Note: the PDK is modified. The flow below ran on IHP SG13G2 with a modified .lib file, in which the cells' delays, pin capacitances and power were randomly rescaled. The results are therefore not those of the original IHP SG13G2. The other PDK files (.lef, .gds, wire RC) are unchanged.

`src/rtl/i_cache.sv`:
```
// rtl/i_cache.sv - direct-mapped read-only instruction cache with beat-wise line refill
module i_cache #(
  parameter int ADDR_WIDTH     = 32,
  parameter int INSTR_WIDTH    = 32,
  parameter int NUM_LINES      = 16,
  parameter int WORDS_PER_LINE = 4
) (
  input  logic                   i_clk,
  input  logic                   i_reset_n,
  input  logic                   i_fetch_req,
  input  logic [ADDR_WIDTH-1:0]  i_fetch_addr,
  output logic                   o_fetch_ready,
  output logic                   o_fetch_valid,
  output logic [INSTR_WIDTH-1:0] o_fetch_instr,
  input  logic                   i_flush,
  output logic                   o_mem_req_valid,
  output logic [ADDR_WIDTH-1:0]  o_mem_req_addr,
  input  logic                   i_mem_req_ready,
  input  logic                   i_mem_rsp_valid,
  input  logic [INSTR_WIDTH-1:0] i_mem_rsp_data
);

  localparam int WORD_W   = $clog2(WORDS_PER_LINE);
  localparam int OFFSET_W = WORD_W + 2;
  localparam int INDEX_W  = $clog2(NUM_LINES);
  localparam int TAG_W    = ADDR_WIDTH - INDEX_W - OFFSET_W;
  localparam int SLOTS    = NUM_LINES * WORDS_PER_LINE;
  localparam logic [WORD_W-1:0] LAST_BEAT = WORD_W'(WORDS_PER_LINE - 1);

  typedef enum logic [1:0] {IDLE, REQ, FILL, RESP} state_t;
  state_t state_q, state_d;

  logic [NUM_LINES-1:0]   valid_q;
  logic [TAG_W-1:0]       tags [NUM_LINES];
  logic [INSTR_WIDTH-1:0] data_mem [SLOTS];

  logic                   flush_pending_q;
  logic                   fetch_valid_q;
  logic [INSTR_WIDTH-1:0] fetch_instr_q;
  logic [INSTR_WIDTH-1:0] captured_q;
  logic [ADDR_WIDTH-1:0]  line_addr_q;
  logic [WORD_W-1:0]      miss_word_q;
  logic [WORD_W-1:0]      beat_q;

  logic [TAG_W-1:0]   fetch_tag;
  logic [INDEX_W-1:0] fetch_index;
  logic [WORD_W-1:0]  fetch_word;
  logic [TAG_W-1:0]   line_tag;
  logic [INDEX_W-1:0] line_index;
  logic               hit;
  logic               accept;
  logic               fill_beat;
  logic               fill_last;
  logic               unused_addr_bits;

  assign fetch_tag   = i_fetch_addr[ADDR_WIDTH-1 -: TAG_W];
  assign fetch_index = i_fetch_addr[OFFSET_W +: INDEX_W];
  assign fetch_word  = i_fetch_addr[2 +: WORD_W];
  assign line_tag    = line_addr_q[ADDR_WIDTH-1 -: TAG_W];
  assign line_index  = line_addr_q[OFFSET_W +: INDEX_W];
  assign unused_addr_bits = ^i_fetch_addr[1:0];

  assign hit       = valid_q[fetch_index] && (tags[fetch_index] == fetch_tag);
  assign accept    = i_fetch_req && o_fetch_ready;
  assign fill_beat = (state_q == FILL) && i_mem_rsp_valid;
  assign fill_last = fill_beat && (beat_q == LAST_BEAT);

  assign o_fetch_valid  = fetch_valid_q;
  assign o_fetch_instr  = fetch_instr_q;
  assign o_mem_req_addr = line_addr_q;

  always_ff @(posedge i_clk) begin
    if (!i_reset_n) begin
      state_q <= IDLE;
    end else begin
      state_q <= state_d;
    end
  end

  always_comb begin
    state_d         = state_q;
    o_fetch_ready   = 1'b0;
    o_mem_req_valid = 1'b0;
    case (state_q)
      IDLE: begin
        o_fetch_ready = !i_flush;
        if (i_fetch_req && !i_flush && !hit) begin
          state_d = REQ;
        end
      end
      REQ: begin
        o_mem_req_valid = 1'b1;
        if (i_mem_req_ready) begin
          state_d = FILL;
        end
      end
      FILL: begin
        if (fill_last) begin
          state_d = RESP;
        end
      end
      RESP: begin
        state_d = IDLE;
      end
      default: begin
        state_d = IDLE;
      end
    endcase
  end

  // Storage arrays carry no reset; valid_q alone decides whether their contents count.
  always_ff @(posedge i_clk) begin
    if (i_reset_n && fill_beat) begin
      data_mem[{line_index, beat_q}] <= i_mem_rsp_data;
      if (beat_q == LAST_BEAT) begin
        tags[line_index] <= line_tag;
      end
    end
  end

  always_ff @(posedge i_clk) begin
    if (!i_reset_n) begin
      valid_q         <= '0;
      flush_pending_q <= 1'b0;
      fetch_valid_q   <= 1'b0;
      fetch_instr_q   <= '0;
      captured_q      <= '0;
      line_addr_q     <= '0;
      miss_word_q     <= '0;
      beat_q          <= '0;
    end else begin
      fetch_valid_q <= 1'b0;
      if (state_q == RESP) begin
        flush_pending_q <= 1'b0;
      end else if (i_flush && state_q != IDLE) begin
        flush_pending_q <= 1'b1;
      end
      case (state_q)
        IDLE: begin
          if (i_flush) begin
            valid_q <= '0;
          end else if (accept && hit) begin
            fetch_valid_q <= 1'b1;
            fetch_instr_q <= data_mem[{fetch_index, fetch_word}];
          end else if (accept) begin
            line_addr_q <= {fetch_tag, fetch_index, {OFFSET_W{1'b0}}};
            miss_word_q <= fetch_word;
          end
        end
        REQ: begin
          if (i_mem_req_ready) begin
            beat_q <= '0;
          end
        end
        FILL: begin
          if (fill_beat) begin
            beat_q <= beat_q + WORD_W'(1);
            if (beat_q == miss_word_q) begin
              captured_q <= i_mem_rsp_data;
            end
            if (beat_q == LAST_BEAT) begin
              valid_q[line_index] <= 1'b1;
              fetch_valid_q       <= 1'b1;
              fetch_instr_q       <= (beat_q == miss_word_q) ? i_mem_rsp_data : captured_q;
            end
          end
        end
        RESP: begin
          // A flush seen at any point during the refill also drops the line just filled.
          if (flush_pending_q || i_flush) begin
            valid_q <= '0;
          end
        end
        default: begin
        end
      endcase
    end
  end

endmodule

```
`config.mk`:
```
export PLATFORM = ihp-sg13g2
export DESIGN_NAME = i_cache
export DESIGN_NICKNAME = d
export VERILOG_FILES = /design/src/rtl/i_cache.sv
export SDC_FILE = /design/constraint.sdc
export NUM_CORES = 2
export LEC_CHECK = 0
export BUFFER_PORTS_ARGS = -buffer_cell sg13g2_buf_2
export CAP_MARGIN = 20
export CORE_MARGIN = 20
export CORE_UTILIZATION = 35
export DETAILED_ROUTE_END_ITERATION = 16
export LIB_FILES = /design/modified/sg13g2_stdcell_typ_1p20V_25C.lib
export SYNTH_ARGS = -nofsm -noshare
export SYNTH_HDL_FRONTEND = slang
export SYNTH_SLANG_ARGS = --single-unit
```
`constraint.sdc`:
```
create_clock -name i_clk -period 2.1 [get_ports i_clk]
set_clock_uncertainty 0.05 [all_clocks]
set_input_delay 0.42 -clock i_clk [delete_from_list [all_inputs] [get_ports i_clk]]
set_output_delay 0.42 -clock i_clk [all_outputs]
set_load 0.02 [all_outputs]
```
`ihp-sg13g2_excerpts/config.mk`:
```
# From ihp-sg13g2/config.mk (excerpt)
# The design's config.mk overrides what is set with ?=.
export DONT_USE_CELLS += \
sg13g2_lgcp_1 \
sg13g2_sighold \
sg13g2_slgcp_1 \
sg13g2_dfrbp_2
export IO_PLACER_V ?= Metal2
export IO_PLACER_H ?= Metal3
export CORE_MARGIN ?= 17.5
export PLACE_DENSITY ?= 0.65
export MIN_ROUTING_LAYER    ?= Metal2
export MAX_ROUTING_LAYER    ?= Metal5
```
`ihp-sg13g2_excerpts/tech.lef`:
```
# From ihp-sg13g2/lef/sg13g2_tech.lef (excerpt)
LAYER Metal2
  TYPE ROUTING ;
  DIRECTION VERTICAL ;
  PITCH 0.48 ;
  WIDTH 0.20 ;
END Metal2
LAYER Metal3
  TYPE ROUTING ;
  DIRECTION HORIZONTAL ;
  PITCH 0.42 ;
  WIDTH 0.20 ;
END Metal3
LAYER Metal4
  TYPE ROUTING ;
  DIRECTION VERTICAL ;
  PITCH 0.48 ;
  WIDTH 0.20 ;
END Metal4
LAYER Metal5
  TYPE ROUTING ;
  DIRECTION HORIZONTAL ;
  PITCH 0.42 ;
  WIDTH 0.20 ;
END Metal5
# From ihp-sg13g2/lef/sg13g2_stdcell.lef (excerpt)
SITE CoreSite
  CLASS CORE ;
  SIZE 0.48 BY 3.78 ;
END CoreSite
```
`ihp-sg13g2_excerpts/setRC.tcl`:
```
# From ihp-sg13g2/setRC.tcl (excerpt)
# Resistance in kohm and capacitance in pF, per um of wire. Final timing uses extracted values instead.
set_layer_rc -layer Metal2 -resistance 2.53519E-03 -capacitance 1.69121E-04
set_layer_rc -layer Metal3 -resistance 1.54329E-03 -capacitance 1.82832E-04
set_layer_rc -layer Metal4 -resistance 6.31424E-04 -capacitance 1.66454E-04
set_layer_rc -layer Metal5 -resistance 6.84051E-04 -capacitance 8.57431E-05
set_wire_rc -signal -resistance 2.07259E-03 -capacitance 1.73072E-04
set_wire_rc -clock -resistance 2.48603E-03 -capacitance 1.44812E-04
```
`ihp-sg13g2_excerpts/modified/cells.lib`:
```
/* modified .lib: these are not the original PDK's values */
/* Excerpt of the modified library that the flow read. Cells: for some kinds of gate, the type with
   the most instances after synthesis. It also covers part of the worst setup path after layout.
   Some of that path's arcs have their delay table, with only the index points near the path's slews
   and loads. Where several tables fit an arc's edges, the slowest sets its delay; tables that set
   no delay on this path are left out. The other tables are samples, cut to their first index
   points. Other cells, attributes and tables are omitted. */
/* /design/modified/sg13g2_stdcell_typ_1p20V_25C.lib (modified) */
library (sg13g2_stdcell_typ_1p20V_25C) {
  delay_model : table_lookup;
  capacitive_load_unit (1,pf);
  leakage_power_unit : "1pW";
  time_unit : "1ns";
  voltage_unit : "1V";
  nom_voltage : 1.2;
  power_lut_template (POWER_7x7ds1) {
    variable_1 : input_transition_time;
    variable_2 : total_output_net_capacitance;
  }
  lu_table_template (TIMING_DELAY_7x7ds1) {
    variable_1 : input_net_transition;
    variable_2 : total_output_net_capacitance;
  }
  power_lut_template (passive_POWER_7x1ds1) {
    variable_1 : input_transition_time;
  }
  cell (sg13g2_a21oi_1) {
    area : 9.072;
    cell_leakage_power : 112.187;
    pin (Y) {
      direction : "output";
      function : "!((A1*A2)+B1)";
    }
    pin (A1) {
      direction : "input";
      capacitance : 0.00250155;
    }
    pin (A2) {
      direction : "input";
      capacitance : 0.00253108;
    }
    pin (B1) {
      direction : "input";
      capacitance : 0.00238898;
    }
  }
  cell (sg13g2_a21oi_2) {
    area : 14.5152;
    pin (Y) {
      direction : "output";
      function : "!((A1*A2)+B1)";
      timing () {
        related_pin : "A1";
        timing_sense : negative_unate;
        timing_type : combinational;
        cell_fall (TIMING_DELAY_7x7ds1) {
          index_1 ("0.0186, 0.0966");
          index_2 ("0.001, 0.0468, 0.078");
          values ( \
            "0.0433134, 0.160355, 0.23739", \
            "0.0764687, 0.210792, 0.28838" \
          );
        }
      }
    }
    pin (A1) {
      direction : "input";
      capacitance : 0.00482482;
    }
    pin (A2) {
      direction : "input";
      capacitance : 0.00504663;
    }
    pin (B1) {
      direction : "input";
      capacitance : 0.00468129;
    }
  }
  cell (sg13g2_and2_1) {
    area : 9.072;
    cell_leakage_power : 127.977;
    pin (X) {
      direction : "output";
      function : "(A*B)";
      timing () {
        related_pin : "A";
        timing_sense : positive_unate;
        timing_type : combinational;
        cell_rise (TIMING_DELAY_7x7ds1) {
          index_1 ("0.0186, 0.0966, 0.174");
          index_2 ("0.001, 0.0234, 0.039");
          values ( \
            "0.0457453, 0.0932066, 0.123362", \
            "0.0679562, 0.116089, 0.146192", \
            "0.0825316, 0.131235, 0.161493" \
          );
        }
      }
    }
    pin (A) {
      direction : "input";
      capacitance : 0.0022883;
    }
    pin (B) {
      direction : "input";
      capacitance : 0.00228251;
    }
  }
  cell (sg13g2_buf_1) {
    area : 7.2576;
    cell_leakage_power : 114.73;
    pin (X) {
      direction : "output";
      function : "A";
      timing () {
        related_pin : "A";
        timing_sense : positive_unate;
        timing_type : combinational;
        cell_fall (TIMING_DELAY_7x7ds1) {
          index_1 ("0.0186, 0.0966, 0.174");
          index_2 ("0.001, 0.0234");
          values ( \
            "0.0426856, 0.0873917", \
            "0.0692399, 0.11513", \
            "0.085391, 0.132406" \
          );
        }
      }
      internal_power () {
        related_pin : "A";
        rise_power (POWER_7x7ds1) {
          index_1 ("0.0186, 0.0966, 0.174");
          index_2 ("0.001, 0.0234, 0.039");
          values ( \
            "0.00582871, 0.00624691, 0.00623617", \
            "0.00555191, 0.00589469, 0.00597303", \
            "0.00559066, 0.00584212, 0.00585091" \
          );
        }
      }
    }
    pin (A) {
      direction : "input";
      capacitance : 0.00174281;
    }
  }
  cell (sg13g2_buf_8) {
    area : 23.5872;
    pin (X) {
      direction : "output";
      function : "A";
      timing () {
        related_pin : "A";
        timing_sense : positive_unate;
        timing_type : combinational;
        cell_fall (TIMING_DELAY_7x7ds1) {
          index_1 ("0.0186, 0.0966, 0.174, 0.3294, 0.6408");
          index_2 ("0.001, 0.1872");
          values ( \
            "0.051063, 0.104153", \
            "0.0811604, 0.13523", \
            "0.101199, 0.157022", \
            "0.130146, 0.189928", \
            "0.169788, 0.237236" \
          );
        }
      }
    }
    pin (A) {
      direction : "input";
      capacitance : 0.00659565;
    }
  }
  cell (sg13g2_dfrbpq_1) {
    area : 48.9888;
    cell_leakage_power : 347.151;
    pin (Q) {
      direction : "output";
      function : "IQ";
      timing () {
        related_pin : "CLK";
        timing_sense : non_unate;
        timing_type : rising_edge;
        cell_rise (TIMING_DELAY_7x7ds1) {
          index_1 ("0.0186, 0.0966");
          index_2 ("0.001, 0.0234, 0.039");
          values ( \
            "0.175069, 0.248143, 0.296657", \
            "0.217149, 0.290866, 0.33951" \
          );
        }
      }
    }
    pin (CLK) {
      direction : "input";
      capacitance : 0.00301895;
      internal_power () {
        rise_power (passive_POWER_7x1ds1) {
          index_1 ("0.0186, 0.0966, 0.174");
          values ( \
            "0.00905838, 0.00874161, 0.00876326" \
          );
        }
      }
    }
    pin (D) {
      direction : "input";
      capacitance : 0.00154739;
    }
    pin (RESET_B) {
      direction : "input";
      capacitance : 0.00554446;
    }
    ff (IQ,IQN) {
      clear : "RESET_B'";
      clocked_on : "CLK";
      next_state : "D";
    }
  }
  cell (sg13g2_inv_1) {
    area : 5.4432;
    cell_leakage_power : 45.3623;
    pin (Y) {
      direction : "output";
      function : "!(A)";
      timing () {
        related_pin : "A";
        timing_sense : negative_unate;
        timing_type : combinational;
        cell_rise (TIMING_DELAY_7x7ds1) {
          index_1 ("0.0186, 0.0966");
          index_2 ("0.001, 0.0234, 0.039");
          values ( \
            "0.0197421, 0.081501, 0.123012", \
            "0.0382401, 0.122284, 0.165448" \
          );
        }
      }
    }
    pin (A) {
      direction : "input";
      capacitance : 0.00338359;
    }
  }
  cell (sg13g2_mux2_1) {
    area : 18.144;
    cell_leakage_power : 238.949;
    pin (X) {
      direction : "output";
      function : "(!S*A0)+(S*A1)";
      internal_power () {
        related_pin : "S";
        rise_power (POWER_7x7ds1) {
          index_1 ("0.0186, 0.0966");
          index_2 ("0.001, 0.0234, 0.039");
          values ( \
            "0.00689835, 0.0071876, 0.0072085", \
            "0.00682893, 0.00710351, 0.0071479" \
          );
        }
      }
    }
    pin (A0) {
      direction : "input";
      capacitance : 0.00280836;
    }
    pin (A1) {
      direction : "input";
      capacitance : 0.00291346;
    }
    pin (S) {
      direction : "input";
      capacitance : 0.00510081;
    }
  }
  cell (sg13g2_mux4_1) {
    area : 38.1024;
    pin (X) {
      direction : "output";
      function : "(A0*(!S0*!S1))+(A1*(S0*!S1))+(A2*(!S0*S1))+(A3*(S0*S1))";
      timing () {
        related_pin : "S0";
        timing_sense : negative_unate;
        timing_type : combinational;
        when : "(A2 * !A3 * S1)";
        cell_fall (TIMING_DELAY_7x7ds1) {
          index_1 ("0.0186, 0.0966, 0.174");
          index_2 ("0.001, 0.0234");
          values ( \
            "0.159765, 0.226139", \
            "0.192231, 0.258489", \
            "0.212942, 0.279128" \
          );
        }
      }
    }
    pin (A0) {
      direction : "input";
      capacitance : 0.00281022;
    }
    pin (A1) {
      direction : "input";
      capacitance : 0.00278734;
    }
    pin (A2) {
      direction : "input";
      capacitance : 0.00280886;
    }
    pin (A3) {
      direction : "input";
      capacitance : 0.00287124;
    }
    pin (S0) {
      direction : "input";
      capacitance : 0.00833127;
    }
    pin (S1) {
      direction : "input";
      capacitance : 0.00506823;
    }
  }
  cell (sg13g2_nand2_1) {
    area : 7.2576;
    cell_leakage_power : 63.3716;
    pin (Y) {
      direction : "output";
      function : "!(A*B)";
    }
    pin (A) {
      direction : "input";
      capacitance : 0.00314566;
    }
    pin (B) {
      direction : "input";
      capacitance : 0.00324615;
    }
  }
  cell (sg13g2_nand3_1) {
    area : 9.072;
    pin (Y) {
      direction : "output";
      function : "!(A*B*C)";
      timing () {
        related_pin : "C";
        timing_sense : negative_unate;
        timing_type : combinational;
        cell_fall (TIMING_DELAY_7x7ds1) {
          index_1 ("0.0186, 0.0966");
          index_2 ("0.001, 0.0234, 0.039");
          values ( \
            "0.0491499, 0.165561, 0.245481", \
            "0.0712879, 0.192436, 0.272784" \
          );
        }
      }
    }
    pin (A) {
      direction : "input";
      capacitance : 0.00313895;
    }
    pin (B) {
      direction : "input";
      capacitance : 0.00328034;
    }
    pin (C) {
      direction : "input";
      capacitance : 0.0032473;
    }
  }
  cell (sg13g2_nor2_1) {
    area : 7.2576;
    cell_leakage_power : 58.0465;
    pin (Y) {
      direction : "output";
      function : "!(A+B)";
    }
    pin (A) {
      direction : "input";
      capacitance : 0.00310149;
    }
    pin (B) {
      direction : "input";
      capacitance : 0.00297744;
    }
  }
  cell (sg13g2_nor4_2) {
    area : 21.7728;
    pin (Y) {
      direction : "output";
      function : "!(A+B+C+D)";
      timing () {
        related_pin : "D";
        timing_sense : negative_unate;
        timing_type : combinational;
        cell_rise (TIMING_DELAY_7x7ds1) {
          index_1 ("0.0186, 0.0966, 0.174");
          index_2 ("0.001, 0.0468");
          values ( \
            "0.0479447, 0.261734", \
            "0.0666336, 0.281459", \
            "0.0803957, 0.302484" \
          );
        }
      }
    }
    pin (A) {
      direction : "input";
      capacitance : 0.00587406;
    }
    pin (B) {
      direction : "input";
      capacitance : 0.0058315;
    }
    pin (C) {
      direction : "input";
      capacitance : 0.0057855;
    }
    pin (D) {
      direction : "input";
      capacitance : 0.00564465;
    }
  }
  cell (sg13g2_o21ai_1) {
    area : 9.072;
    cell_leakage_power : 164.632;
    pin (Y) {
      direction : "output";
      function : "!((A1+A2)*B1)";
      timing () {
        related_pin : "A1";
        timing_sense : negative_unate;
        timing_type : combinational;
        cell_rise (TIMING_DELAY_7x7ds1) {
          index_1 ("0.0186, 0.0966");
          index_2 ("0.001, 0.0234");
          values ( \
            "0.0735256, 0.24599", \
            "0.104883, 0.281635" \
          );
        }
      }
    }
    pin (A1) {
      direction : "input";
      capacitance : 0.00357384;
    }
    pin (A2) {
      direction : "input";
      capacitance : 0.00354104;
    }
    pin (B1) {
      direction : "input";
      capacitance : 0.00340221;
    }
  }
  cell (sg13g2_or2_1) {
    area : 9.072;
    cell_leakage_power : 101.108;
    pin (X) {
      direction : "output";
      function : "(A+B)";
      timing () {
        related_pin : "A";
        timing_sense : positive_unate;
        timing_type : combinational;
        cell_rise (TIMING_DELAY_7x7ds1) {
          index_1 ("0.0186, 0.0966, 0.174");
          index_2 ("0.001, 0.0234, 0.039");
          values ( \
            "0.0614397, 0.133352, 0.180694", \
            "0.101948, 0.174431, 0.22183", \
            "0.128072, 0.201502, 0.248857" \
          );
        }
      }
    }
    pin (A) {
      direction : "input";
      capacitance : 0.00241938;
    }
    pin (B) {
      direction : "input";
      capacitance : 0.00225118;
    }
  }
  cell (sg13g2_tiehi) {
    area : 7.2576;
    cell_leakage_power : 69.6793;
    pin (L_HI) {
      direction : "output";
      function : "1";
    }
  }
  cell (sg13g2_xnor2_1) {
    area : 14.5152;
    cell_leakage_power : 237.616;
    pin (Y) {
      direction : "output";
      function : "!(A^B)";
      timing () {
        related_pin : "A";
        timing_sense : non_unate;
        timing_type : combinational;
        cell_rise (TIMING_DELAY_7x7ds1) {
          index_1 ("0.0186, 0.0966");
          index_2 ("0.001, 0.0234");
          values ( \
            "0.041885, 0.14354", \
            "0.0630921, 0.168309" \
          );
        }
      }
    }
    pin (A) {
      direction : "input";
      capacitance : 0.00545314;
    }
    pin (B) {
      direction : "input";
      capacitance : 0.00493566;
    }
  }
}
```
The following results are with the modified .lib, not the original.
======== After elaboration in Yosys (flattened, before gate mapping) ========
Memory sizes are Yosys's and may differ from the RTL's.
Cells that the tools add are included.
word-level totals
  register bits after elaboration ......... 116
  memory bits (writable) .................. 2432
  logic and storage cells ................. 92
  memories kept ........................... 2
cells by class
  add/subtract/negate cells ............... 1
  magnitude comparators ................... 3
  eq/ne operators ......................... 15
  multiplexer cells ....................... 33
  bitwise logic cells ..................... 4
  reductions and logical operators ........ 25
memories
  name      words  bits a word  rd ports  clocked after memory_dff  wr ports  line  RTL
  data_mem  64     32           1         0                         1         35    logic [INSTR_WIDTH-1:0] data_mem [SLOTS];
  tags      16     24           1         0                         1         34    logic [TAG_W-1:0] tags [NUM_LINES];
operators by type and width
  kind                                                                count
  2-to-1 mux 32 bit                                                   5
  2-to-1 mux 16 bit                                                   4
  one-hot mux 32 bit (2 select lines)                                 1
  one-hot mux 16 bit (3 select lines)                                 1
  == test 24 bit                                                      1
  OR 16 bit                                                           1
  inequality test 2 bit (second input constant)                       7
  2-to-1 mux 1 bit                                                    12
  logical AND 1 bit                                                   10
  less-than comparator 4 x 5 -> 1 bit (second input constant)         2
  2-to-1 mux 2 bit                                                    5
  AND reduction 5 bit                                                 2
  one-hot mux 2 bit (4 select lines)                                  1
  == test 2 bit (second input constant)                               3
  AND reduction 3 bit                                                 2
  nonzero test 2 bit                                                  3
  binary-select mux 1 bit (select 4 bit)                              1
  demux 1 bit (select 4 bit)                                          1
  greater-or-equal comparator 4 x 1 -> 1 bit (second input constant)  1
  inequality test 2 x 1 -> 1 bit (second input constant)              2
  one-hot mux 2 bit (2 select lines)                                  1
  AND reduction 4 bit                                                 1
  NOT 1 bit                                                           3
  nonzero test 3 bit                                                  1
  other kinds (9)                                                     10

======== Depth between registers and ports, before layout ========
  word-level depth ........................ 8
  mapped depth ............................ 16
  depth with buffers taken out ............ 9

======== Least setup slack after synthesis ========
Ideal clock, no wire load.
  path kind ............................... in2reg
  from .................................... input port i_fetch_addr[4]
  to ...................................... register fetch_instr_q[11] (netlist: o_fetch_instr[11])
  setup time .............................. 0.141 ns
  arrival ................................. 1.770 ns
  setup slack ............................. 0.139 ns
  stages on the path ...................... 14
  cells stage by stage .................... buf_8 > buf_8 > buf_8 > buf_8 > buf_16 > buf_4 > buf_4 > buf_2 > mux4_1 > mux4_1 > mux4_1 > mux2_1 > o21ai_1 > a21oi_1
between the ends
  longest elaborated chain between the ends .. 6
  elaborated cells on any way between the ends .. 12
ends and longest elaborated chain
  item                                                                            line  RTL
  start: declaration                                                              11    input logic [ADDR_WIDTH-1:0] i_fetch_addr,
  memory (16 x 24 bit) or binary-select mux 1 bit (select 4 bit) (tied branches)  --
  == test 24 bit or 2-to-1 mux 1 bit (tied branches)                              63    assign hit = valid_q[fetch_index] && (tags[fetch_index] == fetch_tag);
  logical AND 1 bit                                                               63
  logical AND 1 bit                                                               142   end else if (accept && hit) begin
  inequality test 2 bit (no source line)                                          --
  AND reduction 5 bit (no source line)                                            --
  end signal: assignment                                                          144   fetch_instr_q <= data_mem[{fetch_index, fetch_word}];
  end signal: assignment                                                          164   fetch_instr_q <= (beat_q == miss_word_q) ? i_mem_rsp_data : captured_q;
  end: declaration                                                                39    logic [INSTR_WIDTH-1:0] fetch_instr_q;
Parallel ways exist; a longest one is shown, timed or not. The select of a mux whose other input is x is not followed.
A chain may end at the register's enable or synchronous reset.

======== Worst setup path in the final report ========
  from .................................... input port i_fetch_addr[6]
  to ...................................... register fetch_instr_q[13] (netlist: o_fetch_instr[13])
Same word-level chain as after synthesis.

======== Cells and area after synthesis, for the excerpt's cell types ========
instances and area
  cell type                      count  area (µm²)
  mux2_1                         2583   46866.0
  dfrbpq_1                       2548   124823.5
  mux4_1                         696    26519.3
  buf_1                          628    4557.8
  nand2_1                        178    1291.9
  o21ai_1                        148    1342.7
  nor2_1                         127    921.7
  a21oi_1                        121    1097.7
  nand3_1                        47     426.4
  buf_8                          29     684.0
  inv_1                          22     119.8
  and2_1                         19     172.4
  xnor2_1                        15     217.7
  or2_1                          10     90.7
  nor4_2                         4      87.1
  tiehi                          1      7.3
  types not in the excerpt (19)  559    6108.1
  all cells                      7735   215333.9

======== Cell delays on the worst setup path of the routed design ========
Extracted parasitics: loads include the wires, and delays are computed at the effective capacitance, not at the whole load.
launch
  path kind ............................... in2reg
  arrival at the input port ............... 0.4200 ns
arcs
  cell type  arc    transitions  input wire delay (ns)  input slew (ns)  output load (pF)  cell delay (ns)
  buf_4      A->X   rise->rise   0.0001                 0.0002           0.0712            0.0929
  buf_8      A->X   rise->rise   0.0043                 0.0700           0.0354            0.0763
  buf_4      A->X   rise->rise   0.0005                 0.0260           0.0712            0.1065
  mux4_1     S0->X  rise->fall   0.0012                 0.0693           0.0087            0.2036
  nand2_1    B->Y   fall->rise   0.0001                 0.0444           0.0056            0.0425
  nand3_1    C->Y   rise->fall   0.0000                 0.0386           0.0152            0.1290
  a221oi_1   A1->Y  fall->rise   0.0003                 0.1256           0.0068            0.2342
  nand3_1    A->Y   rise->fall   0.0001                 0.1800           0.0165            0.1741
  nor4_2     D->Y   fall->rise   0.0004                 0.1512           0.0038            0.0898
  buf_2      A->X   rise->rise   0.0000                 0.0845           0.0076            0.0794
  nand4_1    B->Y   rise->fall   0.0001                 0.0242           0.0488            0.3862
  buf_8      A->X   fall->fall   0.0031                 0.4711           0.0634            0.1680
  buf_1      A->X   fall->fall   0.0041                 0.0450           0.0079            0.0656
  buf_8      A->X   fall->fall   0.0001                 0.0276           0.0276            0.0621
  buf_2      A->X   fall->fall   0.0001                 0.0207           0.0213            0.0723
  nand3_1    C->Y   fall->rise   0.0003                 0.0360           0.0100            0.0560
  a21oi_2    A1->Y  rise->fall   0.0001                 0.0554           0.0061            0.0728
end of the path
  arrival ................................. 2.5461 ns
  data required time ...................... 2.2393 ns
  setup slack ............................. -0.3068 ns

The following results are with the modified .lib, not the original.
==> impl_metrics.json <==
{
  "multi_input_area_um2": 81900,
  "drv_slew": 0,
  "synth_top_cell_by_area": "dfrbpq_1",
  "cts_hold_buf": 0,
  "ys_ff_latch": 2548,
  "routabilityCongestion": 0.492,
  "routed_wl_mm": 513,
  "die_h_um": 824,
  "cts.htree.levels": 6,
  "status": "finished with violations",
  "synth.distinct_cells": 35,
  "cts_tree": "done",
  "final_util_pct": 42.3,
  "leakagePower_uw": 27.6,
  "rows": 206,
  "nFillCells": 34200,
  "nets": 11600,
  "start_util_pct": 35.3,
  "synth_area_per_cell_um2": 27.8,
  "cts_buffers": 392,
  "worst_slew_margin_rel_pct": 78.2,
  "synth_top_area_share_pct": 58.0,
  "seq_area_um2": 125000,
  "endpoint_kind": "register",
  "min_period_over_period_pct": 115,
  "required_ps": 2240,
  "io_buffer_count": 130,
  "worst-setup-path-type": "in2reg",
  "yosys-top-cells-area": "dfrbpq_1 (58%), mux2_1 (22%), mux4_1 (12%)",
  "antenna_found_initial": 17,
  "synth-simple-area-share_pct": 2.30,
  "yosys_warnings": 1,
  "synth-compound-area-share_pct": 1.42,
  "hold_viol": 0,
  "viasPerCell": 6.28,
  "synth_comb_area_leader": "multiplexers",
  "violations": "max-fanout violations, negative setup slack",
  "final_cell_mix": "mux2_1 (2582), tiehi (2548), dfrbpq_1 (2547)",
  "grt_overflow": 0,
  "tap_cells": 0,
  "via_count": 72500,
  "hold_path_class": "in2reg",
  "cts-root-buf": "buf_16",
  "wl_per_cell_um": 44.4,
  "clk_latency_ps": 340,
  "yosys-mux-area-fraction_pct": 34.1,
  "antenna_left": 0,
  "clkTransAtPathRegs_ps": 20,
  "io_pins": 137,
  "syn_area_um2": 215000,
  "cpPeakStageDelay_ps": 390,
  "clk_path_buf_depth": 4,
  "ys_seq_area_share_pct": 58.0,
  "syn_to_final_growth_pct": 19.8,
  "fmax_mhz": 415,
  "grt_pass1_wl_mm": 717,
  "path_max_fanout": 7,
  "design.die.area_um2": 680000,
  "grt_util_all_layers_pct": 9.38,
  "mostFrequentLayoutCell": "mux2_1",
  "grt_pass1_vias": 77900,
  "syn_inst": 7735,
  "fp.dieW_um": 824,
  "worst_pin_slew_ps": 546,
  "ys.flop_type": "dfrbpq_1",
  "maxCapViolations": 0,
  "setup_viol": 38,
  "drive_gt1_share_pct": 10.0,
  "crit_chain": "buf_4, buf_8, buf_4, mux4_1, nand2_1, nand3_1, a221oi_1, nand3_1, nor4_2, buf_2, nand4_1, buf_8, buf_1, buf_8, buf_2, nand3_1, a21oi_2",
  "drc": 0,
  "first_iter_violations": 3630,
  "fanout_violations": 1,
  "core-area_um2": 610000,
  "fin_crit_ps": 2410,
  "cp_data_arrival_time_ps": 2550,
  "p_total_uw": 101000,
  "synthXorXnorAreaFrac_pct": 0.162,
  "rsz0062_at_grt": "yes",
  "worst_slack_ps": -307,
  "drtPass1Iterations": 5,
  "powerDensity_nw_per_um2": 392,
  "cts.sinks": 2548,
  "startpoint_type": "primary input",
  "crit_slowest_cell": "nand4_1",
  "grt_max_degree": 9,
  "hpwl_mm": 400,
  "vdd_drop_max_mv": 14.2
}
[synth_stat cells, types with 8 or more instances]
cell / number
mux2_1: 2583
dfrbpq_1: 2548
mux4_1: 696
buf_1: 628
buf_2: 208
nand2_1: 178
o21ai_1: 148
nor2_1: 127
a21oi_1: 121
buf_4: 81
nand2b_1: 63
nand3_1: 47
nor3_1: 44
nor2b_1: 38
nand4_1: 37
buf_8: 29
a22oi_1: 25
inv_1: 22
and2_1: 19
a221oi_1: 17
xnor2_1: 15
or2_1: 10
xor2_1: 9
a21o_1: 8
[repair_timing]
| action | 4_1_cts | 5_1_grt |
|---|---|---|
| setup endpoints to repair | 61 | 214 |
| resized for setup | 37 | 39 |
| setup buffers | 7 | 6 |
| pin swaps | 14 | 18 |
| hold endpoints to repair | 0 | 0 |
[metal layers]
layer,wire (um),share of wire (%),global-route usage (%),vias up
Metal1,-,-,-,36300
Metal2,261000,51,21.8,34800
Metal3,239000,47,16.0,1363
Metal4,12800,2.5,0.258,55
Metal5,504,0.098,0.0103,-
[power breakdown]
| part | switching [uW] | total [uW] | internal [uW] |
|---|---|---|---|
| sequential | 165 | 54600 | 54400 |
| clock | 14300 | 42200 | 27900 |
| combinational | 2510 | 4260 | 1750 |
| total | 17000 | 101000 | 84100 |
[registers in the layout, summed over array words and instances (netlist names), 2 cells and up]
name            cells
beat_q              2
captured_q         32
data_mem         2048
miss_word_q         2
o_fetch_instr      32
o_mem_req_addr     28
state_q             2
tags              384
valid_q            16
[through the flow]
step | area [um^2] | hold WS [ps] | instances | TNS, ps | setup WS (ps)
detailed placement | 240000 | 256 | 11100 | -40260 | -773
global placement | 240000 | 250 | 11100 | -38220 | -786
finish | 258000 | 198 | 11600 | -8170 | -307
CTS | 258000 | 15.1 | 11500 | -2630 | -140
floorplan | 234000 | 237 | 10300 | 0 | 139
global route | 258000 | 46.7 | 11500 | -6590 | -251
[logic make-up after synthesis]
group,count (synthesis)
compound gates,319
simple gates,586
mux,3279
xor+xnor,24
flops,2548
other cells,2
buf+inv,977
[worst paths after layout]
check,from,end,slack [ps],cells past startpoint
worst min-delay path,i_fetch_addr[27],o_mem_req_addr[27]$_SDFFE_PN0P_,200,3
worst max-delay path,i_fetch_addr[6],o_fetch_instr[13]$_SDFFE_PN0P_,-310,17
worst max register to register,tags[7][9]$_DFFE_PP_,o_fetch_instr[13]$_SDFFE_PN0P_,-170,14
worst min register to register,valid_q[13]$_SDFFE_PN0P_,valid_q[13]$_SDFFE_PN0P_,260,2
[final cells by class]
cell class / instances / share of cell area, %
diodes: 10 / 0.0211
clock buffers: 395 / 6.93
inverters: 24 / 0.0520
multi-input cells: 4208 / 31.7
flip-flops and latches: 2548 / 48.4
tie cells: 2552 / 7.18
repair buffers: 1816 / 5.72
[worst max-delay path: cells and delay by family]
family | cells | cell delay, ps
AOI/OAI and AO/OA | 2 | 300
buffers and inverters | 8 | 730
muxes | 1 | 200
and+or+nand+nor | 6 | 880
Power figures use the tool's default switching activity.
